===== src/rtl/vga_timing_pkg.sv =====
// Timing constants for the 640x480@60 VGA raster and shared counter helpers.
// Other modes reuse the same derivations by overriding the vga_timing parameters.
package vga_timing_pkg;

  typedef logic [9:0] count_t;

  localparam int unsigned H_DISPLAY = 640;
  localparam int unsigned H_FRONT   = 16;
  localparam int unsigned H_SYNC    = 96;
  localparam int unsigned H_BACK    = 48;
  localparam int unsigned V_DISPLAY = 480;
  localparam int unsigned V_FRONT   = 10;
  localparam int unsigned V_SYNC    = 2;
  localparam int unsigned V_BACK    = 33;

  localparam count_t H_TOTAL      = count_t'(H_DISPLAY + H_FRONT + H_SYNC + H_BACK);
  localparam count_t V_TOTAL      = count_t'(V_DISPLAY + V_FRONT + V_SYNC + V_BACK);
  localparam count_t H_SYNC_START = count_t'(H_DISPLAY + H_FRONT);
  localparam count_t H_SYNC_END   = count_t'(H_DISPLAY + H_FRONT + H_SYNC - 1);
  localparam count_t V_SYNC_START = count_t'(V_DISPLAY + V_FRONT);
  localparam count_t V_SYNC_END   = count_t'(V_DISPLAY + V_FRONT + V_SYNC - 1);

  function automatic logic in_window(count_t c, count_t first, count_t last);
    return (c >= first) && (c <= last);
  endfunction

endpackage


===== src/rtl/vga_timing_axis_counter.sv =====
// Wrapping position counter for one raster axis; advances when enabled, 0..LAST.
module vga_axis_counter #(
  parameter logic [9:0] LAST = 10'd799
) (
  input  logic       video_clk,
  input  logic       reset,
  input  logic       advance,
  output logic [9:0] count
);
  import vga_timing_pkg::*;

  count_t count_q;

  always_ff @(posedge video_clk) begin
    if (reset) begin
      count_q <= '0;
    end else if (advance) begin
      count_q <= (count_q == LAST) ? '0 : count_q + 10'd1;
    end
  end

  assign count = count_q;

endmodule


===== src/rtl/vga_timing.sv =====
// Raster timing generator: pixel/line counters, registered active-low syncs
// and combinational display-enable decodes of the counters.
module vga_timing #(
  parameter int unsigned H_DISPLAY = vga_timing_pkg::H_DISPLAY,
  parameter int unsigned H_FRONT   = vga_timing_pkg::H_FRONT,
  parameter int unsigned H_SYNC    = vga_timing_pkg::H_SYNC,
  parameter int unsigned H_BACK    = vga_timing_pkg::H_BACK,
  parameter int unsigned V_DISPLAY = vga_timing_pkg::V_DISPLAY,
  parameter int unsigned V_FRONT   = vga_timing_pkg::V_FRONT,
  parameter int unsigned V_SYNC    = vga_timing_pkg::V_SYNC,
  parameter int unsigned V_BACK    = vga_timing_pkg::V_BACK
) (
  input  logic       video_clk,
  input  logic       reset,
  output logic       hsync,
  output logic       vsync,
  output logic [9:0] hcount,
  output logic [9:0] vcount,
  output logic       h_display,
  output logic       v_display,
  output logic       display_active
);
  import vga_timing_pkg::*;

  localparam count_t H_LAST   = count_t'(H_DISPLAY + H_FRONT + H_SYNC + H_BACK - 1);
  localparam count_t V_LAST   = count_t'(V_DISPLAY + V_FRONT + V_SYNC + V_BACK - 1);
  localparam count_t HS_FIRST = count_t'(H_DISPLAY + H_FRONT);
  localparam count_t HS_LAST  = count_t'(H_DISPLAY + H_FRONT + H_SYNC - 1);
  localparam count_t VS_FIRST = count_t'(V_DISPLAY + V_FRONT);
  localparam count_t VS_LAST  = count_t'(V_DISPLAY + V_FRONT + V_SYNC - 1);
  localparam count_t H_VIS    = count_t'(H_DISPLAY);
  localparam count_t V_VIS    = count_t'(V_DISPLAY);

  logic h_wrap;

  vga_axis_counter #(.LAST(H_LAST)) u_hcount (
    .video_clk (video_clk),
    .reset     (reset),
    .advance   (1'b1),
    .count     (hcount)
  );

  vga_axis_counter #(.LAST(V_LAST)) u_vcount (
    .video_clk (video_clk),
    .reset     (reset),
    .advance   (h_wrap),
    .count     (vcount)
  );

  assign h_wrap = (hcount == H_LAST);

  // Syncs decode the pre-increment counters, so they lag the counter outputs by one clock.
  always_ff @(posedge video_clk) begin
    if (reset) begin
      hsync <= 1'b1;
      vsync <= 1'b1;
    end else begin
      hsync <= ~in_window(hcount, HS_FIRST, HS_LAST);
      vsync <= ~in_window(vcount, VS_FIRST, VS_LAST);
    end
  end

  assign h_display      = (hcount < H_VIS);
  assign v_display      = (vcount < V_VIS);
  assign display_active = h_display & v_display;

endmodule


===== config.mk =====
export PLATFORM = asap7
export DESIGN_NAME = vga_timing
export DESIGN_NICKNAME = d
export VERILOG_FILES = /design/src/rtl/vga_timing_pkg.sv /design/src/rtl/vga_timing_axis_counter.sv /design/src/rtl/vga_timing.sv
export SDC_FILE = /design/constraint.sdc
export NUM_CORES = 1
export LEC_CHECK = 0
export BUFFER_PORTS_ARGS = -buffer_cell BUFx2_ASAP7_75t_R
export CORE_UTILIZATION = 49
export CORNER = BC
export CTS_CLUSTER_SIZE = 8
export DETAILED_ROUTE_END_ITERATION = 16
export GPL_ROUTABILITY_DRIVEN = 0
export PLACE_DENSITY_LB_ADDON = 0.15
export SYNTH_ARGS = -nofsm -noshare
export SYNTH_HDL_FRONTEND = slang
export SYNTH_HIERARCHICAL = 1
export SYNTH_MINIMUM_KEEP_SIZE = 0
export SYNTH_SLANG_ARGS = --single-unit

===== constraint.sdc =====
# times in ps, capacitances in fF
create_clock -name video_clk -period 220 [get_ports video_clk]
set_input_delay 44 -clock video_clk [delete_from_list [all_inputs] [get_ports video_clk]]
set_output_delay 44 -clock video_clk [all_outputs]
set_load 2 [all_outputs]

===== asap7_excerpts/config.mk =====
# From asap7/config.mk (excerpt)
# A value set with ?= is a default, which the design's own settings replace.
export DONT_USE_CELLS          = *x1p*_ASAP7* *xp*_ASAP7*
export DONT_USE_CELLS          += SDF* ICG*
export IO_PLACER_H             ?= M4
export IO_PLACER_V             ?= M5
export PLACE_DENSITY ?= 0.60
export MIN_ROUTING_LAYER       ?= M2
export MIN_CLK_ROUTING_LAYER   ?= M4
export MAX_ROUTING_LAYER       ?= M7

===== asap7_excerpts/tech.lef =====
# From asap7/lef/asap7_tech_1x_201209.lef (excerpt)
LAYER M2
  TYPE ROUTING ;
  DIRECTION HORIZONTAL ;
  WIDTH 0.018 ;
  PITCH 0.045 0.036 ;
END M2
LAYER M3
  TYPE ROUTING ;
  DIRECTION VERTICAL ;
  PITCH 0.036 ;
  WIDTH 0.018 ;
END M3
LAYER M4
  TYPE ROUTING ;
  DIRECTION HORIZONTAL ;
  PITCH 0.048 ;
  WIDTH 0.024 ;
END M4
LAYER M5
  TYPE ROUTING ;
  DIRECTION VERTICAL ;
  PITCH 0.048 ;
  WIDTH 0.024 ;
END M5
LAYER M6
  TYPE ROUTING ;
  DIRECTION HORIZONTAL ;
  PITCH 0.064 ;
  WIDTH 0.032 ;
END M6
LAYER M7
  TYPE ROUTING ;
  DIRECTION VERTICAL ;
  PITCH 0.064 ;
  WIDTH 0.032 ;
  TYPE ROUTING ;
  DIRECTION VERTICAL ;
END M7
# From asap7/lef/asap7sc7p5t_28_R_1x_220121a.lef (excerpt)
SITE asap7sc7p5t
  CLASS CORE ;
  SIZE 0.054 BY 0.270 ;
END asap7sc7p5t

===== asap7_excerpts/setRC.tcl =====
# From asap7/setRC.tcl (excerpt)
# Resistance in kohm and capacitance in fF, per um of wire. Final timing uses extracted values instead.
set_layer_rc -layer M2 -resistance 4.62311E-02 -capacitance 1.84542E-01
set_layer_rc -layer M3 -resistance 3.63251E-02 -capacitance 1.53955E-01
set_layer_rc -layer M4 -resistance 2.03083E-02 -capacitance 1.89434E-01
set_layer_rc -layer M5 -resistance 1.93005E-02 -capacitance 1.71593E-01
set_layer_rc -layer M6 -resistance 1.18619E-02 -capacitance 1.76146E-01
set_layer_rc -layer M7 -resistance 1.25311E-02 -capacitance 1.47030E-01
set_wire_rc -signal -resistance 3.23151E-02 -capacitance 1.73323E-01
set_wire_rc -clock -resistance 5.13971E-02 -capacitance 1.44549E-01

===== asap7_excerpts/cells.lib =====
/* An excerpt, not the whole library; the values are those that the flow read. It holds, for a
   selection of cell families, the type with the most instances after synthesis (run 1). Some cells
   of the worst setup path after layout (run 1) are included. Delay tables are given for some arcs
   of that path, cut to the rows and columns near its slews and loads. Further tables are examples,
   with their first few index points only. All files have the units and conditions of the first.
   Everything else is left out. */
/* asap7/lib/NLDM/asap7sc7p5t_INVBUF_RVT_FF_nldm_220122.lib.gz */
library (asap7sc7p5t_INVBUF_RVT_FF_nldm_211120) {
  delay_model : table_lookup;
  capacitive_load_unit (1,ff);
  leakage_power_unit : "1pW";
  time_unit : "1ps";
  voltage_unit : "1V";
  nom_temperature : 0;
  nom_voltage : 0.77;
  operating_conditions (PVT_0P77V_0C) {
    process : 1;
    temperature : 0;
    voltage : 0.77;
  }
  lu_table_template (delay_template_7x7_x1) {
    variable_1 : input_net_transition;
    variable_2 : total_output_net_capacitance;
  }
  power_lut_template (power_template_7x7_x1) {
    variable_1 : input_transition_time;
    variable_2 : total_output_net_capacitance;
  }
  cell (INVx1_ASAP7_75t_R) {
    area : 0.04374;
    leakage_power () {
      value : 32.6162;
    }
    pin (Y) {
      direction : output;
      function : "!A";
      internal_power () {
        related_pin : "A";
        rise_power (power_template_7x7_x1) {
          index_1 ("5, 10, 20");
          index_2 ("0.72, 1.44");
          values ( \
            "0.156114, 0.160783", \
            "0.150311, 0.153121", \
            "0.152338, 0.153436" \
          );
        }
      }
    }
    pin (A) {
      direction : input;
      capacitance : 0.683716;
    }
  }
  cell (INVx2_ASAP7_75t_R) {
    area : 0.05832;
    pin (Y) {
      direction : output;
      function : "!A";
      timing () {
        related_pin : "A";
        timing_sense : negative_unate;
        timing_type : combinational;
        cell_fall (delay_template_7x7_x1) {
          index_1 ("5, 10, 20");
          index_2 ("1.44, 2.88, 5.76");
          values ( \
            "4.47426, 6.20442, 9.5891", \
            "5.5889, 7.70026, 11.1566", \
            "7.02784, 9.84565, 14.151" \
          );
        }
      }
    }
    pin (A) {
      direction : input;
      capacitance : 1.32045;
    }
  }
}
/* asap7/lib/NLDM/asap7sc7p5t_OA_RVT_FF_nldm_211120.lib.gz */
library (asap7sc7p5t_OA_RVT_FF_nldm_211120) {
  lu_table_template (delay_template_7x7_x1) {
    variable_1 : input_net_transition;
    variable_2 : total_output_net_capacitance;
  }
  cell (OAI21x1_ASAP7_75t_R) {
    area : 0.11664;
    pin (Y) {
      direction : output;
      function : "(!A1 * !A2) + (!B)";
      timing () {
        related_pin : "A2";
        timing_sense : negative_unate;
        timing_type : combinational;
        cell_rise (delay_template_7x7_x1) {
          index_1 ("20, 40");
          index_2 ("0.72, 1.44, 2.88");
          values ( \
            "10.6223, 12.7978, 16.8088", \
            "13.2696, 15.9262, 20.5735" \
          );
        }
      }
    }
    pin (A1) {
      direction : input;
      capacitance : 1.23921;
    }
    pin (A2) {
      direction : input;
      capacitance : 1.07892;
    }
    pin (B) {
      direction : input;
      capacitance : 1.37889;
    }
  }
}
/* asap7/lib/NLDM/asap7sc7p5t_SIMPLE_RVT_FF_nldm_211120.lib.gz */
library (asap7sc7p5t_SIMPLE_RVT_FF_nldm_250407) {
  lu_table_template (delay_template_7x7) {
    variable_1 : input_net_transition;
    variable_2 : total_output_net_capacitance;
  }
  cell (AND3x2_ASAP7_75t_R) {
    area : 0.10206;
    pin (Y) {
      direction : output;
      function : "(A * B * C)";
      timing () {
        related_pin : "C";
        timing_sense : positive_unate;
        timing_type : combinational;
        cell_rise (delay_template_7x7) {
          index_1 ("5, 10, 20");
          index_2 ("1.44, 2.88");
          values ( \
            "20.8595, 23.7911", \
            "21.5565, 24.4839", \
            "22.8341, 25.763" \
          );
        }
      }
    }
    pin (A) {
      direction : input;
      capacitance : 0.654126;
    }
    pin (B) {
      direction : input;
      capacitance : 0.612335;
    }
    pin (C) {
      direction : input;
      capacitance : 0.645518;
    }
  }
  cell (AND5x1_ASAP7_75t_R) {
    area : 0.11664;
    pin (Y) {
      direction : output;
      function : "(A * B * C * D * E)";
      timing () {
        related_pin : "E";
        timing_sense : positive_unate;
        timing_type : combinational;
        cell_rise (delay_template_7x7) {
          index_1 ("5, 10");
          index_2 ("5.76, 11.52, 23.04");
          values ( \
            "43.2578, 59.1709, 89.6439", \
            "43.8972, 59.8088, 90.289" \
          );
        }
      }
    }
    pin (A) {
      direction : input;
      capacitance : 0.565781;
    }
    pin (B) {
      direction : input;
      capacitance : 0.521039;
    }
    pin (C) {
      direction : input;
      capacitance : 0.519626;
    }
    pin (D) {
      direction : input;
      capacitance : 0.519304;
    }
    pin (E) {
      direction : input;
      capacitance : 0.560405;
    }
  }
  cell (NOR2x1_ASAP7_75t_R) {
    area : 0.08748;
    pin (Y) {
      direction : output;
      function : "(!A * !B)";
      timing () {
        related_pin : "A";
        timing_sense : negative_unate;
        timing_type : combinational;
        cell_rise (delay_template_7x7) {
          index_1 ("5, 10, 20");
          index_2 ("0.72, 1.44");
          values ( \
            "6.86443, 8.7756", \
            "8.09743, 10.0696", \
            "9.68593, 12.0373" \
          );
        }
      }
    }
    pin (A) {
      direction : input;
      capacitance : 1.08944;
    }
    pin (B) {
      direction : input;
      capacitance : 1.10419;
    }
  }
  cell (OR3x1_ASAP7_75t_R) {
    area : 0.08748;
    cell_leakage_power : 72.8067;
    leakage_power () {
      value : 72.8067;
    }
    pin (Y) {
      direction : output;
      function : "(A) + (B) + (C)";
    }
    pin (A) {
      direction : input;
      capacitance : 0.653695;
    }
    pin (B) {
      direction : input;
      capacitance : 0.613187;
    }
    pin (C) {
      direction : input;
      capacitance : 0.646268;
    }
  }
  cell (OR4x2_ASAP7_75t_R) {
    area : 0.11664;
    pin (Y) {
      direction : output;
      function : "(A) + (B) + (C) + (D)";
      timing () {
        related_pin : "D";
        timing_sense : positive_unate;
        timing_type : combinational;
        cell_fall (delay_template_7x7) {
          index_1 ("10, 20");
          index_2 ("2.88, 5.76, 11.52, 23.04");
          values ( \
            "35.6892, 40.9294, 49.5161, 64.3388", \
            "37.1541, 42.398, 50.9912, 65.8296" \
          );
        }
      }
    }
    pin (A) {
      direction : input;
      capacitance : 0.656953;
    }
    pin (B) {
      direction : input;
      capacitance : 0.61397;
    }
    pin (C) {
      direction : input;
      capacitance : 0.611683;
    }
    pin (D) {
      direction : input;
      capacitance : 0.629715;
    }
  }
}
/* asap7/lib/NLDM/asap7sc7p5t_SEQ_RVT_FF_nldm_220123.lib */
library (asap7sc7p5t_SEQ_RVT_FF_nldm_220123) {
  lu_table_template (delay_template_7x7) {
    variable_1 : input_net_transition;
    variable_2 : total_output_net_capacitance;
  }
  power_lut_template (passive_power_template_7x1) {
    variable_1 : input_transition_time;
  }
  cell (DFFHQNx1_ASAP7_75t_R) {
    area : 0.2916;
    leakage_power () {
      value : 150.698;
    }
    pin (QN) {
      direction : output;
      function : "IQN";
      timing () {
        related_pin : "CLK";
        timing_sense : non_unate;
        timing_type : rising_edge;
        cell_rise (delay_template_7x7) {
          index_1 ("20, 40, 80");
          index_2 ("1.44, 2.88, 5.76, 11.52");
          values ( \
            "41.225, 46.6707, 55.7888, 71.7458", \
            "44.9369, 50.3807, 59.4977, 75.4545", \
            "49.7606, 55.2055, 64.3239, 80.2705" \
          );
        }
      }
    }
    pin (CLK) {
      direction : input;
      capacitance : 0.52201;
      internal_power () {
        when : "(!D * !QN)";
        fall_power (passive_power_template_7x1) {
          index_1 ("5, 10, 20");
          values ( \
            "0.729938, 0.724046, 0.718802" \
          );
        }
      }
    }
    pin (D) {
      direction : input;
      capacitance : 0.62135;
    }
    ff (IQN,IQNN) {
      clocked_on : "CLK";
      next_state : "!D";
    }
  }
}

Yosys cells after proc, flatten, opt, wreduce, memory -nomap -nowiden. Index checks and enable logic that the tools add are counted.

Register bits: 22. Input port bits: 2. Output and inout bits: 25. Word-level logic and storage cells: 21.

$add $sub $neg: 2. Magnitude comparators: 6. Eq/ne operators: 2. Multiplexer cells: 1. Bitwise gates (word level): 3. Reductions and logical operators: 3.

Operator list (count): $add A10 B1 Y10 const B (2); $eq A10 B10 Y1 const B (2); $ge A10 B10 Y1 const B (1); $ge A10 B9 Y1 const B (1); $le A10 B10 Y1 const B (1); $le A10 B9 Y1 const B (1); $lt A10 B10 Y1 const B (1); $lt A10 B9 Y1 const B (1); $mux W10 (1); $logic_and A1 B1 Y1 (2); $not A1 Y1 (2); $reduce_or A2 Y1 (1); $and A1 B1 Y1 (1).

Logic depth before layout (Yosys ltp). Gate-level depths: netlist (run 1).

Depth after elaboration: 3. Depth in mapped cells: 9.

Modules after synthesis. Netlist (run 1), hierarchy kept.

By module, submodules not included: vga_axis_counter at u_hcount (instances 1, cells each 67, area an instance 7.975 um^2); vga_axis_counter at u_vcount (instances 1, cells each 56, area an instance 7.057 um^2); vga_timing (instances 1, cells each 27, area an instance 2.595 um^2).

Least setup slack after synthesis (run 1). Ideal clock, no wire load.

Path kind: reg2reg. Start: register u_hcount.count_q[5] (netlist: u_hcount/count[5]). End: register u_vcount.count_q[9] (netlist: u_vcount/count[9]). Setup time: 15.2 ps. Arrival: 229.8 ps. Path slack: -25.0 ps. Stages on the path, launching flop included: 10. Buffers on the path: 1. Period minus slack after synthesis: 245.0 ps. Path through: DFFHQNx1 > BUFx2 > INVx1 > INVx1 > AND5x1 > AND5x2 > INVx1 > OR4x2 > OAI21x1 > AND3x2.

Cells in the longest elaborated chain, start to end: 1.

Ends and longest elaborated chain: start: declaration (RTL line vga_timing_axis_counter.sv:12) `count_t count_q;`; start signal: assignment (RTL line vga_timing_axis_counter.sv:18) `count_q <= (count_q == LAST) ? '0 : count_q + 10'd1;`; $eq A10 B10 Y1 (RTL line vga_timing.sv:50) `assign h_wrap = (hcount == H_LAST);`; named net h_wrap (RTL line vga_timing.sv:34) `logic h_wrap;`; end signal: assignment (RTL line vga_timing_axis_counter.sv:18); end: declaration (RTL line vga_timing_axis_counter.sv:12).

The timed path passes the listed nets, and every way through them passes these cells. A chain may end at the register's enable or synchronous reset.

Final worst setup path (run 1).
Start: register u_hcount.count_q[6] (netlist: u_hcount/count[6]). End: register u_vcount.count_q[6] (netlist: u_vcount/count[6]).

The elaborated chain is that of the path after synthesis.

Use of the excerpt's cells after synthesis (run 1).
Instances and area: INVx1 (count 35, area of all instances 1.531 um^2); DFFHQNx1 (count 22, area of all instances 6.415 um^2); OR3x1 (count 12, area of all instances 1.050 um^2); OAI21x1 (count 8, area of all instances 0.933 um^2); NOR2x1 (count 6, area of all instances 0.525 um^2); AND3x2 (count 3, area of all instances 0.306 um^2); AND5x1 (count 2, area of all instances 0.233 um^2); OR4x2 (count 1, area of all instances 0.117 um^2); other types (22) (count 61, area of all instances 6.517 um^2); total (count 150, area of all instances 17.627 um^2).

Worst setup path after layout (run 1), arc by arc. Loads are pin plus wire capacitance. Wire resistance can move a delay away from a plain table lookup.

Path kind: reg2reg. Clock arrival at the launching flip-flop: 35.9 ps.

Arc by arc: DFFHQNx1 (arc CLK to QN, edges rise to rise, wire delay to the input 0.0 ps, input transition 29.1 ps, output load 3.53 fF, cell delay 50.3 ps); INVx4 (arc A to Y, edges rise to fall, wire delay to the input 0.3 ps, input transition 30.2 ps, output load 2.05 fF, cell delay 7.0 ps); NOR2x1 (arc A to Y, edges fall to rise, wire delay to the input 0.1 ps, input transition 8.6 ps, output load 0.69 fF, cell delay 7.7 ps); AND5x1 (arc E to Y, edges rise to rise, wire delay to the input 0.1 ps, input transition 8.2 ps, output load 1.16 fF, cell delay 30.9 ps); AND5x2 (arc A to Y, edges rise to rise, wire delay to the input 0.1 ps, input transition 14.6 ps, output load 2.17 fF, cell delay 25.7 ps); INVx2 (arc A to Y, edges rise to fall, wire delay to the input 0.2 ps, input transition 14.5 ps, output load 2.75 fF, cell delay 8.4 ps); OR4x2 (arc D to Y, edges fall to fall, wire delay to the input 0.1 ps, input transition 10.4 ps, output load 6.38 fF, cell delay 41.6 ps); OAI21x1 (arc A2 to Y, edges fall to rise, wire delay to the input 0.7 ps, input transition 25.9 ps, output load 0.80 fF, cell delay 11.6 ps); AND3x2 (arc C to Y, edges rise to rise, wire delay to the input 0.1 ps, input transition 13.5 ps, output load 0.83 fF, cell delay 20.8 ps).

Arrival: 241.7 ps. Data required time: 248.7 ps. Path slack: 7.0 ps.

==> flow_summary.yaml, run 1 <==
run:
  max_cap_viol_count: 0
critical_path:
  end_kind: "register"
  crit_chain: "INVx4, NOR2x1, AND5x1, AND5x2, INVx2, OR4x2, OAI21x1, AND3x2"
  slowest_delay_ps: 50
  cp-start-kind: "register"
  timing_worst_setup_path_type: "reg -> reg"
  path_max_fanout: 6
  cp_slowest_cell: "DFFHQNx1"
  crit_arrival_ps: 242
  cp_data_required_time_ps: 249
drt:
  wire_per_inst_um: 1.44
  drt_iter0_drc: 36
  via_count: 1396
  firstDrtPassIters: 4
  wirelength_um: 337
  viasPerCell: 5.97
  drc: 0
  ant_nets: 0
pwr:
  switching_share_pct: 25.1
  power_uw: 258
  p_clk_share_pct: 30.6
  peakVddDrop_mv: 3.32
  seq_power_share_pct: 60.4
  power_frac_comb_pct: 9.0
  power.internal_uw: 194
  p_leak_nw: 15.6
  powerDensity_mw_per_mm2: 11700
  p_sw_uw: 64.8
layout:
  n_fill_cell: 197
  syn2layout_area_growth_pct: 25.7
  nets: 195
  drive_above_1_share_pct: 39.1
  final_area_um2: 22.2
  antenna_cells: 0
clocking:
  path_clk_slew_ps: 29
  cts-buffers-inserted: 3
  clockBufferDepth: 2
  cts.sinks: 22
  htree_levels: 1
  clk_latency_ps: 36
  cts_tree: "built"
  cts_hold_buf: 0
  cts-root-buf: "BUFx2"
place:
  dp_hpwl_um: 261
  place_area_um2: 21.5
  port_buffers: 26
  place_worst_setup_slack_ps: 6.65
yosys:
  yosysTopAreaCell: "DFFHQNx1"
  synth_top_cell_area_share_pct: 36.4
  syn_area_um2: 17.6
  yosysUniqueCellTypes: 30
  postSynthCellCount: 150
  seq_area_frac_synth_pct: 36.4
  ys_warn_count: 34
  syn_avg_cell_area_um2: 0.118
  synth_seq_cells: 22
  ys_top_cells_by_area: "DFFHQNx1 (36%), INVx1 (8.7%), OR3x1 (6.0%)"
die:
  die_area_um2: 64.0
  num_io_pins: 27
  placementRows: 21
  die_x_um: 8.00
  die_y_um: 8.00
  coreArea_um2: 33.7
  start_util_pct: 52.3
sta:
  max_freq_mhz: 4690
  tightest_slew_ps: 72.5
  fin_skew_ps: 2.64
  layout_min_cycle_time_ps: 213
  finalSetupViolations: 0
  period_share_pct: 96.8
  slew_violations: 0
  fin_ws_ps: 6.99
  maxSlewHeadroom_pct: 77.3
  hold_violations: 0
  rsz0062_at_grt: "false"
  setup_tns_ps: 0
grt:
  grt.total_usage_pct: 6.86
  grt_max_degree: 13
  grt_pass1_wl_um: 587
  overflow: 0
  grt_pass1_vias: 1357
outcome:
  outcome: "finished clean"
worst_hold_path:
  hold_class: "in -> reg"
[layer usage]
metal  routed length, um  up-vias  part of all wire, %  track usage [%]
M6                     0        0                    0                0
M3                   159       73                   47             12.9
M5                    12        0                  3.6             2.57
M4                    27       15                  8.0             1.89
M7                     0        -                    0                0
M2                   138      734                   41             16.4
M1                     -      574                    -                -
[flip-flops by register name, indices dropped and copies added (netlist names)]
signal and count:
u_hcount/count 10, vsync 1, u_vcount/count 10, hsync 1
[Yosys cell counts (all sizes together)]
master,count
AND2,7
AND3,13
AND4,3
AND5,3
AO21,4
AOI21,2
BUF,5
DFFHQN,22
INV,35
NAND2,3
NOR2,6
OA21,1
OA211,1
OAI21,8
OR2,3
OR3,15
OR4,9
OR5,3
TIEHI,1
XNOR2,6
[stage by stage]
stage               instances  util, %  hold WS [ps]
floorplan                 152        -          46.0
global placement          226     63.7          47.2
detailed placement        226     63.7          48.4
CTS                       232     65.2          24.1
global route              234     65.8          24.9
finish                    234     65.8          24.4
[timing repair]
action / in CTS / in global routing
resized for setup: 0 / 1
endpoints found under the hold margin: 0 / 0
endpoints found under the setup margin: 1 / 1
setup buffers: 2 / 2
[cells by family after synthesis]
group	Yosys count	synth area share, %
compound gates	16	9.84
xor+xnor	6	5.62
buf+inv	40	11.3
flops	22	36.4
other cells	1	0.248
simple gates	65	36.6
[critical path, delay by kind of cell, from the launching register on]
| family | cells | cell delay [ps] |
|---|---|---|
| buffers and inverters | 2 | 15 |
| flip-flops | 1 | 50 |
| AO/OA/AOI/OAI | 1 | 12 |
| AND/OR/NAND/NOR | 5 | 127 |
[power groups by stage]
stage,Combinational [mW],Sequential [mW],Clock [mW]
6_report,0.0233,0.156,0.0792
5_1_grt,0.0244,0.156,0.0836
4_1_cts,0.0233,0.156,0.0799
3_5_place_dp,0.0232,0.162,0
3_3_place_gp,0.0231,0.162,0
2_1_floorplan,0.0166,0.162,0
[layout make-up]
cell class,instances,area [um2],area share (%)
Inverter,35,1.66,7.50
Tie cell,3,0.131,0.592
Tap cell,42,1.22,5.53
Timing Repair Buffer,41,3.21,14.5
Sequential cell,22,6.43,29.0
Multi-Input combinational cell,87,9.17,41.4
Clock buffer,4,0.335,1.51
[final timing paths]
path	start	to	slack, ps	cells after the start
max	u_hcount/count[6]	u_vcount/count[6]	7	8
min	reset	u_hcount/count[5]	24	2
max reg2reg	u_hcount/count[6]	u_vcount/count[6]	7	8
min reg2reg	u_hcount/count[3]	u_hcount/count[4]	49	2
[cell usage in the layout (no fill, tap or decap), types with 3 or more instances in the layout]
| master | Yosys | routed |
|---|---|---|
| XNOR2x2 | 4 | 4 |
| OR4x1 | 8 | 8 |
| DFFHQNx1 | 22 | 21 |
| OR2x2 | 3 | 3 |
| OR3x1 | 12 | 12 |
| NOR2x1 | 6 | 6 |
| OAI21x1 | 8 | 8 |
| OR5x1 | 3 | 3 |
| AND3x1 | 10 | 10 |
| INVx1 | 35 | 31 |
| BUFx2 | 2 | 29 |
| NAND2x1 | 3 | 3 |
| TIEHIx1 | 1 | 3 |
| BUFx3 | 2 | 15 |
| AND3x2 | 3 | 3 |
| AO21x1 | 4 | 4 |
| AND2x2 | 6 | 6 |
(Power assumes the default switching activity.)
==> run 2: changes to the inputs <==
--- a/config.mk
+++ b/config.mk
@@ -6,12 +6,13 @@
 export NUM_CORES = 1
 export LEC_CHECK = 0
 export BUFFER_PORTS_ARGS = -buffer_cell BUFx2_ASAP7_75t_R
+export CORE_MARGIN = 2
 export CORE_UTILIZATION = 49
 export CORNER = BC
 export CTS_CLUSTER_SIZE = 8
 export DETAILED_ROUTE_END_ITERATION = 16
 export GPL_ROUTABILITY_DRIVEN = 0
-export PLACE_DENSITY_LB_ADDON = 0.15
+export PLACE_DENSITY = 0.74
 export SYNTH_ARGS = -nofsm -noshare
 export SYNTH_HDL_FRONTEND = slang
 export SYNTH_HIERARCHICAL = 1
==> run 2 against run 1 <==
Sequential share of layout area barely moved; die area is 56% higher; non-clock buffer count unchanged; highest routed layer unchanged.
==> flow_summary.yaml, run 2 (synthesis results as in run 1) <==
outcome:
  outcome: "finished clean"
pwr:
  powerDensity_mw_per_mm2: 11700
  power_uw: 259
  peakVddDrop_mv: 3.64
  p_leak_nw: 15.7
sta:
  fin_ws_ps: 8.24
  slew_violations: 0
  hold_violations: 0
  holdWs_ps: 25.3
  tightest_slew_ps: 41.9
  fin_skew_ps: 2.74
  maxSlewHeadroom_pct: 86.9
  max_freq_mhz: 4720
  rsz0062_at_grt: "false"
  layout_min_cycle_time_ps: 212
  period_share_pct: 96.3
  setup_tns_ps: 0
  finalSetupViolations: 0
critical_path:
  rr_worst_depth: 8
  worst_r2r_endpoint: "u_vcount/count[6]"
  timing_worst_setup_path_type: "reg -> reg"
  cp_num_buf_inv: 2
  crit_chain: "INVx4, NOR2x1, AND5x1, AND5x2, INVx2, OR4x2, OAI21x1, AND3x2"
  cp-start-kind: "register"
  r2r_start: "u_hcount/count[7]"
  cp_slowest_cell: "DFFHQNx1"
  cp_top_family: "simple AND/OR/NAND/NOR gates"
  slowest_delay_ps: 50
  crit_arrival_ps: 241
  r2r_slack_ps: 8
  end_kind: "register"
  cp.depth: 8
  cp_data_required_time_ps: 249
  path_max_fanout: 6
place:
  dp_hpwl_um: 285
  port_buffers: 26
  place_worst_setup_slack_ps: 7.05
  place_area_um2: 21.5
clocking:
  clockBufferDepth: 2
  cts.sinks: 22
  cts_tree: "built"
  cts-buffers-inserted: 3
  cts-root-buf: "BUFx2"
  htree_levels: 1
  path_clk_slew_ps: 29
  clk_latency_ps: 36
  cts_hold_buf: 0
grt:
  grt_max_degree: 13
  grt_pass1_wl_um: 563
  grt.total_usage_pct: 4.35
  grt_pass1_vias: 1230
  overflow: 0
worst_hold_path:
  hold_class: "in -> reg"
  hold_depth: 2
  min_to: "u_hcount/count[5]"
  worstHoldStart: "reset"
run:
  max_cap_viol_count: 0
die:
  die_x_um: 10.0
  coreArea_um2: 33.7
  start_util_pct: 52.3
  num_io_pins: 27
  placementRows: 21
  die_area_um2: 99.9
  die_y_um: 10.0
drt:
  drc: 0
  viasPerCell: 6.00
  wirelength_um: 358
  via_count: 1404
  ant_nets: 0
  firstDrtPassIters: 3
  drt_iter0_drc: 27
  wire_per_inst_um: 1.53
layout:
  drive_above_1_share_pct: 40.6
  n_fill_cell: 194
  final_area_um2: 22.2
  antenna_cells: 0
  syn2layout_area_growth_pct: 26.0
  mostFrequentLayoutCells: "INVx1 (29), BUFx2 (29), DFFHQNx1 (20)"
  nets: 195
[run 2: cell count changes in the layout (fill, tap and decap cells not counted)]
cell      delta
DFFHQNx1     -1
INVx1        -2
DFFHQNx2     +1
INVx2        +2
[run 2: worst max path at each step]
stage	to	slack [ps]	startpoint
final	u_vcount/count[6]	8	u_hcount/count[7]
after global routing	display_active	1	u_vcount/count[8]
after CTS	display_active	0.5	u_vcount/count[5]
after detailed placement	u_vcount/count[6]	7	u_hcount/count[6]
after global placement	u_vcount/count[6]	10	u_hcount/count[6]
after floorplan	u_vcount/count[6]	-3	u_hcount/count[7]
[run 2: repair_timing]
| action | in CTS | in global routing |
|---|---|---|
| endpoints found under the setup margin | 0 | 1 |
| setup buffers | 0 | 3 |
| resized for setup | 0 | 4 |
| hold endpoints to repair | 0 | 0 |
[run 2: layout make-up]
class / instances / area [um2] / share of cell area (%)
Tie cell: 3 / 0.131 / 0.591
Clock buffer: 4 / 0.335 / 1.51
Inverter: 35 / 1.69 / 7.62
Multi-Input combinational cell: 87 / 9.17 / 41.3
Tap cell: 42 / 1.22 / 5.52
Sequential cell: 22 / 6.44 / 29.0
Timing Repair Buffer: 41 / 3.21 / 14.4
[run 2: where the power goes]
| group | leakage (nW) | total [mW] | switching, mW | internal (mW) |
|---|---|---|---|---|
| Clock | 0.217 | 0.0794 | 0.0498 | 0.0296 |
| Sequential | 3.63 | 0.156 | 0.00244 | 0.154 |
| Combinational | 11.9 | 0.0234 | 0.0130 | 0.0104 |
| Total | 15.7 | 0.259 | 0.0652 | 0.194 |
[run 2: per-layer routing]
| layer | vias up | global-route usage [%] | routed length (um) |
|---|---|---|---|
| M1 | 574 | - | - |
| M5 | 0 | 1.38 | 8 |
| M3 | 86 | 8.51 | 178 |
| M7 | - | 0 | 0 |
| M6 | 0 | 0 | 0 |
| M4 | 17 | 1.71 | 28 |
| M2 | 727 | 9.47 | 143 |
[run 2: stage by stage]
stage	std cells	util, %
3_5_place_dp	227	64.0
4_1_cts	231	65.0
6_report	234	65.9
3_3_place_gp	227	64.0
5_1_grt	234	65.9
2_1_floorplan	152	-
==> run 3: changes to the inputs <==
--- a/config.mk
+++ b/config.mk
@@ -7,7 +7,7 @@
 export LEC_CHECK = 0
 export BUFFER_PORTS_ARGS = -buffer_cell BUFx2_ASAP7_75t_R
 export CORE_MARGIN = 2
-export CORE_UTILIZATION = 49
+export CORE_UTILIZATION = 48
 export CORNER = BC
 export CTS_CLUSTER_SIZE = 8
 export DETAILED_ROUTE_END_ITERATION = 16
@@ -15,6 +15,4 @@
 export PLACE_DENSITY = 0.74
 export SYNTH_ARGS = -nofsm -noshare
 export SYNTH_HDL_FRONTEND = slang
-export SYNTH_HIERARCHICAL = 1
-export SYNTH_MINIMUM_KEEP_SIZE = 0
 export SYNTH_SLANG_ARGS = --single-unit
==> run 3 against run 2 <==
First-iteration DRC count down 63%; routed wire length down 18%; total power fell by 7.9%; flip-flop and latch count did not move; critical path depth is 2 lower; combinational power shrank 36%; clock power decreased by 11%; worst hold slack improved by 16 ps; synthesized cell count down 21%; global-route usage shrank 0.40 points; non-clock buffer count is 4 lower; sequential power barely moved; critical endpoint is now u_vcount.count[3]; highest routed layer unchanged.
==> flow_summary.yaml, run 3 <==
outcome:
  outcome: "finished clean"
drt:
  viasPerCell: 5.89
  wire_per_inst_um: 1.48
  drc: 0
  ant_nets: 0
  drt_iter0_drc: 10
  via_count: 1167
  firstDrtPassIters: 2
  wirelength_um: 294
sta:
  fin_skew_ps: 3.37
  setup_tns_ps: 0
  holdWs_ps: 41.5
  layout_min_cycle_time_ps: 217
  rsz0062_at_grt: "false"
  slew_violations: 0
  period_share_pct: 98.6
  hold_violations: 0
  max_freq_mhz: 4610
  maxSlewHeadroom_pct: 74.0
  tightest_slew_ps: 83.3
  finalSetupViolations: 0
layout:
  drive_above_1_share_pct: 42.4
  layout_commonest_cell: "BUFx2"
  finalNonFillerCells: 198
  final_area_um2: 19.1
  n_fill_cell: 159
  multi_input_area_um2: 7.28
  mostFrequentLayoutCells: "BUFx2 (29), INVx1 (24), DFFHQNx1 (22)"
  antenna_cells: 0
  syn2layout_area_growth_pct: 27.4
  seq_area_um2: 6.42
  nets: 161
yosys:
  ys.flop_type: "DFFHQNx1"
  synth_seq_cells: 22
  syn_area_um2: 15.0
  synth.most_common_cell: "INVx1"
  synth-async-reset-ratio_pct: 0
  ys_warn_count: 1
  synth_top_cell_area_share_pct: 42.9
  synth_fp_nets: 121
  syn_avg_cell_area_um2: 0.126
  postSynthCellCount: 119
  yosysTopAreaCell: "DFFHQNx1"
  ys_top_cells_by_area: "DFFHQNx1 (43%), XNOR2x2 (7.5%), AND3x1 (7.0%)"
  yosysUniqueCellTypes: 19
  synth_common_cells: "INVx1 (24), DFFHQNx1 (22), AND3x1 (12)"
  seq_area_frac_synth_pct: 42.9
grt:
  overflow: 0
  grt_max_degree: 18
  grt.total_usage_pct: 3.95
  grt_pass1_wl_um: 475
  grt_pass1_vias: 1078
clocking:
  cts_setup_buffers: 0
  cts.sinks: 22
  cts_resized: 0
  clockBufferDepth: 2
  cts_tree: "built"
  htree_levels: 1
  cts_hold_buf: 0
  clk_latency_ps: 36
  cts-root-buf: "BUFx2"
  cts-buffers-inserted: 3
  path_clk_slew_ps: 30
critical_path:
  end_kind: "register"
  path_max_fanout: 7
  rr_worst_depth: 6
  timing_worst_setup_path_type: "reg -> reg"
  r2r_slack_ps: 3
  cp_top_family: "simple AND/OR/NAND/NOR gates"
  cp_data_required_time_ps: 249
  crit_chain: "OR5x1, OR5x1, BUFx3, OR3x1, XNOR2x2, AND2x2"
  cpMostUsedCell: "OR5x1"
  slowest_delay_ps: 45
  cp_num_buf_inv: 1
  cp.depth: 6
  worst_r2r_endpoint: "u_vcount.count[3]"
  crit_arrival_ps: 246
  r2r_start: "u_hcount.count[2]"
  cp-start-kind: "register"
  critPathCapture: "u_vcount.count[3]"
  cp-startpoint: "u_hcount.count[2]"
  cp_slowest_cell: "DFFHQNx1"
die:
  placementRows: 20
  num_io_pins: 27
  coreArea_um2: 29.7
  die_y_um: 9.58
  die_x_um: 9.58
  die_area_um2: 91.8
  start_util_pct: 50.3
pwr:
  power_frac_comb_pct: 6.3
  switching_share_pct: 24.2
  power_uw: 239
  power.internal_uw: 181
  p_clk_share_pct: 29.6
  seq_power_share_pct: 64.1
  p_leak_nw: 13.2
  peakVddDrop_mv: 7.11
  powerDensity_mw_per_mm2: 12500
  p_sw_uw: 57.7
worst_hold_path:
  hold_class: "in -> reg"
place:
  dp.cells: 193
  dp_hpwl_um: 244
  port_buffers: 26
  place_area_um2: 18.7
run:
  max_cap_viol_count: 0
==> run 3: cell types whose count changed in the layout (fill, tap and decap cells not counted), moves of 3 or more <==
cell     delta
NOR2x1      -6
INVx1       -5
AND2x2      +4
BUFx3       -4
OR4x1       -4
INVx2       -3
TIEHIx1     -3
XNOR2x2     +3
==> run 3: cell families after synthesis <==
group | count (synthesis) | share of synthesized area (%)
simple gates | 51 | 31.5
buf+inv | 26 | 8.48
flops | 22 | 42.9
compound gates | 12 | 8.58
xor+xnor | 8 | 8.58
==> run 3: layer usage <==
layer | wire length, um | track usage (%)
M2 | 114 | 8.52
M3 | 137 | 7.57
M4 | 29 | 1.94
M5 | 13 | 1.28
M6 | 0 | 0
M7 | 0 | 0
==> run 3: stage by stage <==
step	setup WS (ps)	util, %
floorplan	-3.01	-
global placement	8.64	62.8
detailed placement	4.79	62.8
CTS	0.396	63.8
global route	0.297	64.1
finish	3.08	64.1
==> run 3: area by class of cell <==
| class | instances | area share, % |
|---|---|---|
| clock buffer | 3 | 1.15 |
| clock inverter | 1 | 0.383 |
| inverter | 24 | 5.51 |
| multi-input combinational | 71 | 38.2 |
| sequential | 22 | 33.7 |
| tap | 40 | 6.12 |
| timing repair buffer | 37 | 15.0 |
==> run 3: how the worst min path moves through the flow <==
| stage | startpoint | endpoint | depth (start not counted) |
|---|---|---|---|
| 2_1_floorplan | u_hcount.count[0] | u_hcount.count[0] | 1 |
| 3_3_place_gp | u_hcount.count[5] | hsync | 2 |
| 5_1_grt | reset | vsync | 3 |
| 4_1_cts | reset | vsync | 3 |
| 3_5_place_dp | u_hcount.count[5] | hsync | 2 |
| 6_report | reset | vsync | 3 |
==> run 3: power groups by stage <==
| stage | registers [mW] | logic [mW] | clock network [mW] |
|---|---|---|---|
| 4_1_cts | 0.153 | 0.0151 | 0.0700 |
| 3_3_place_gp | 0.159 | 0.0150 | 0 |
| 6_report | 0.153 | 0.0150 | 0.0706 |
| 5_1_grt | 0.153 | 0.0157 | 0.0751 |
| 3_5_place_dp | 0.159 | 0.0151 | 0 |
| 2_1_floorplan | 0.160 | 0.00920 | 0 |
==> run 3: worst min-delay path, cell delays in order <==
cell   delay, ps
BUFx2         11
OR4x1         11
OR4x1         11
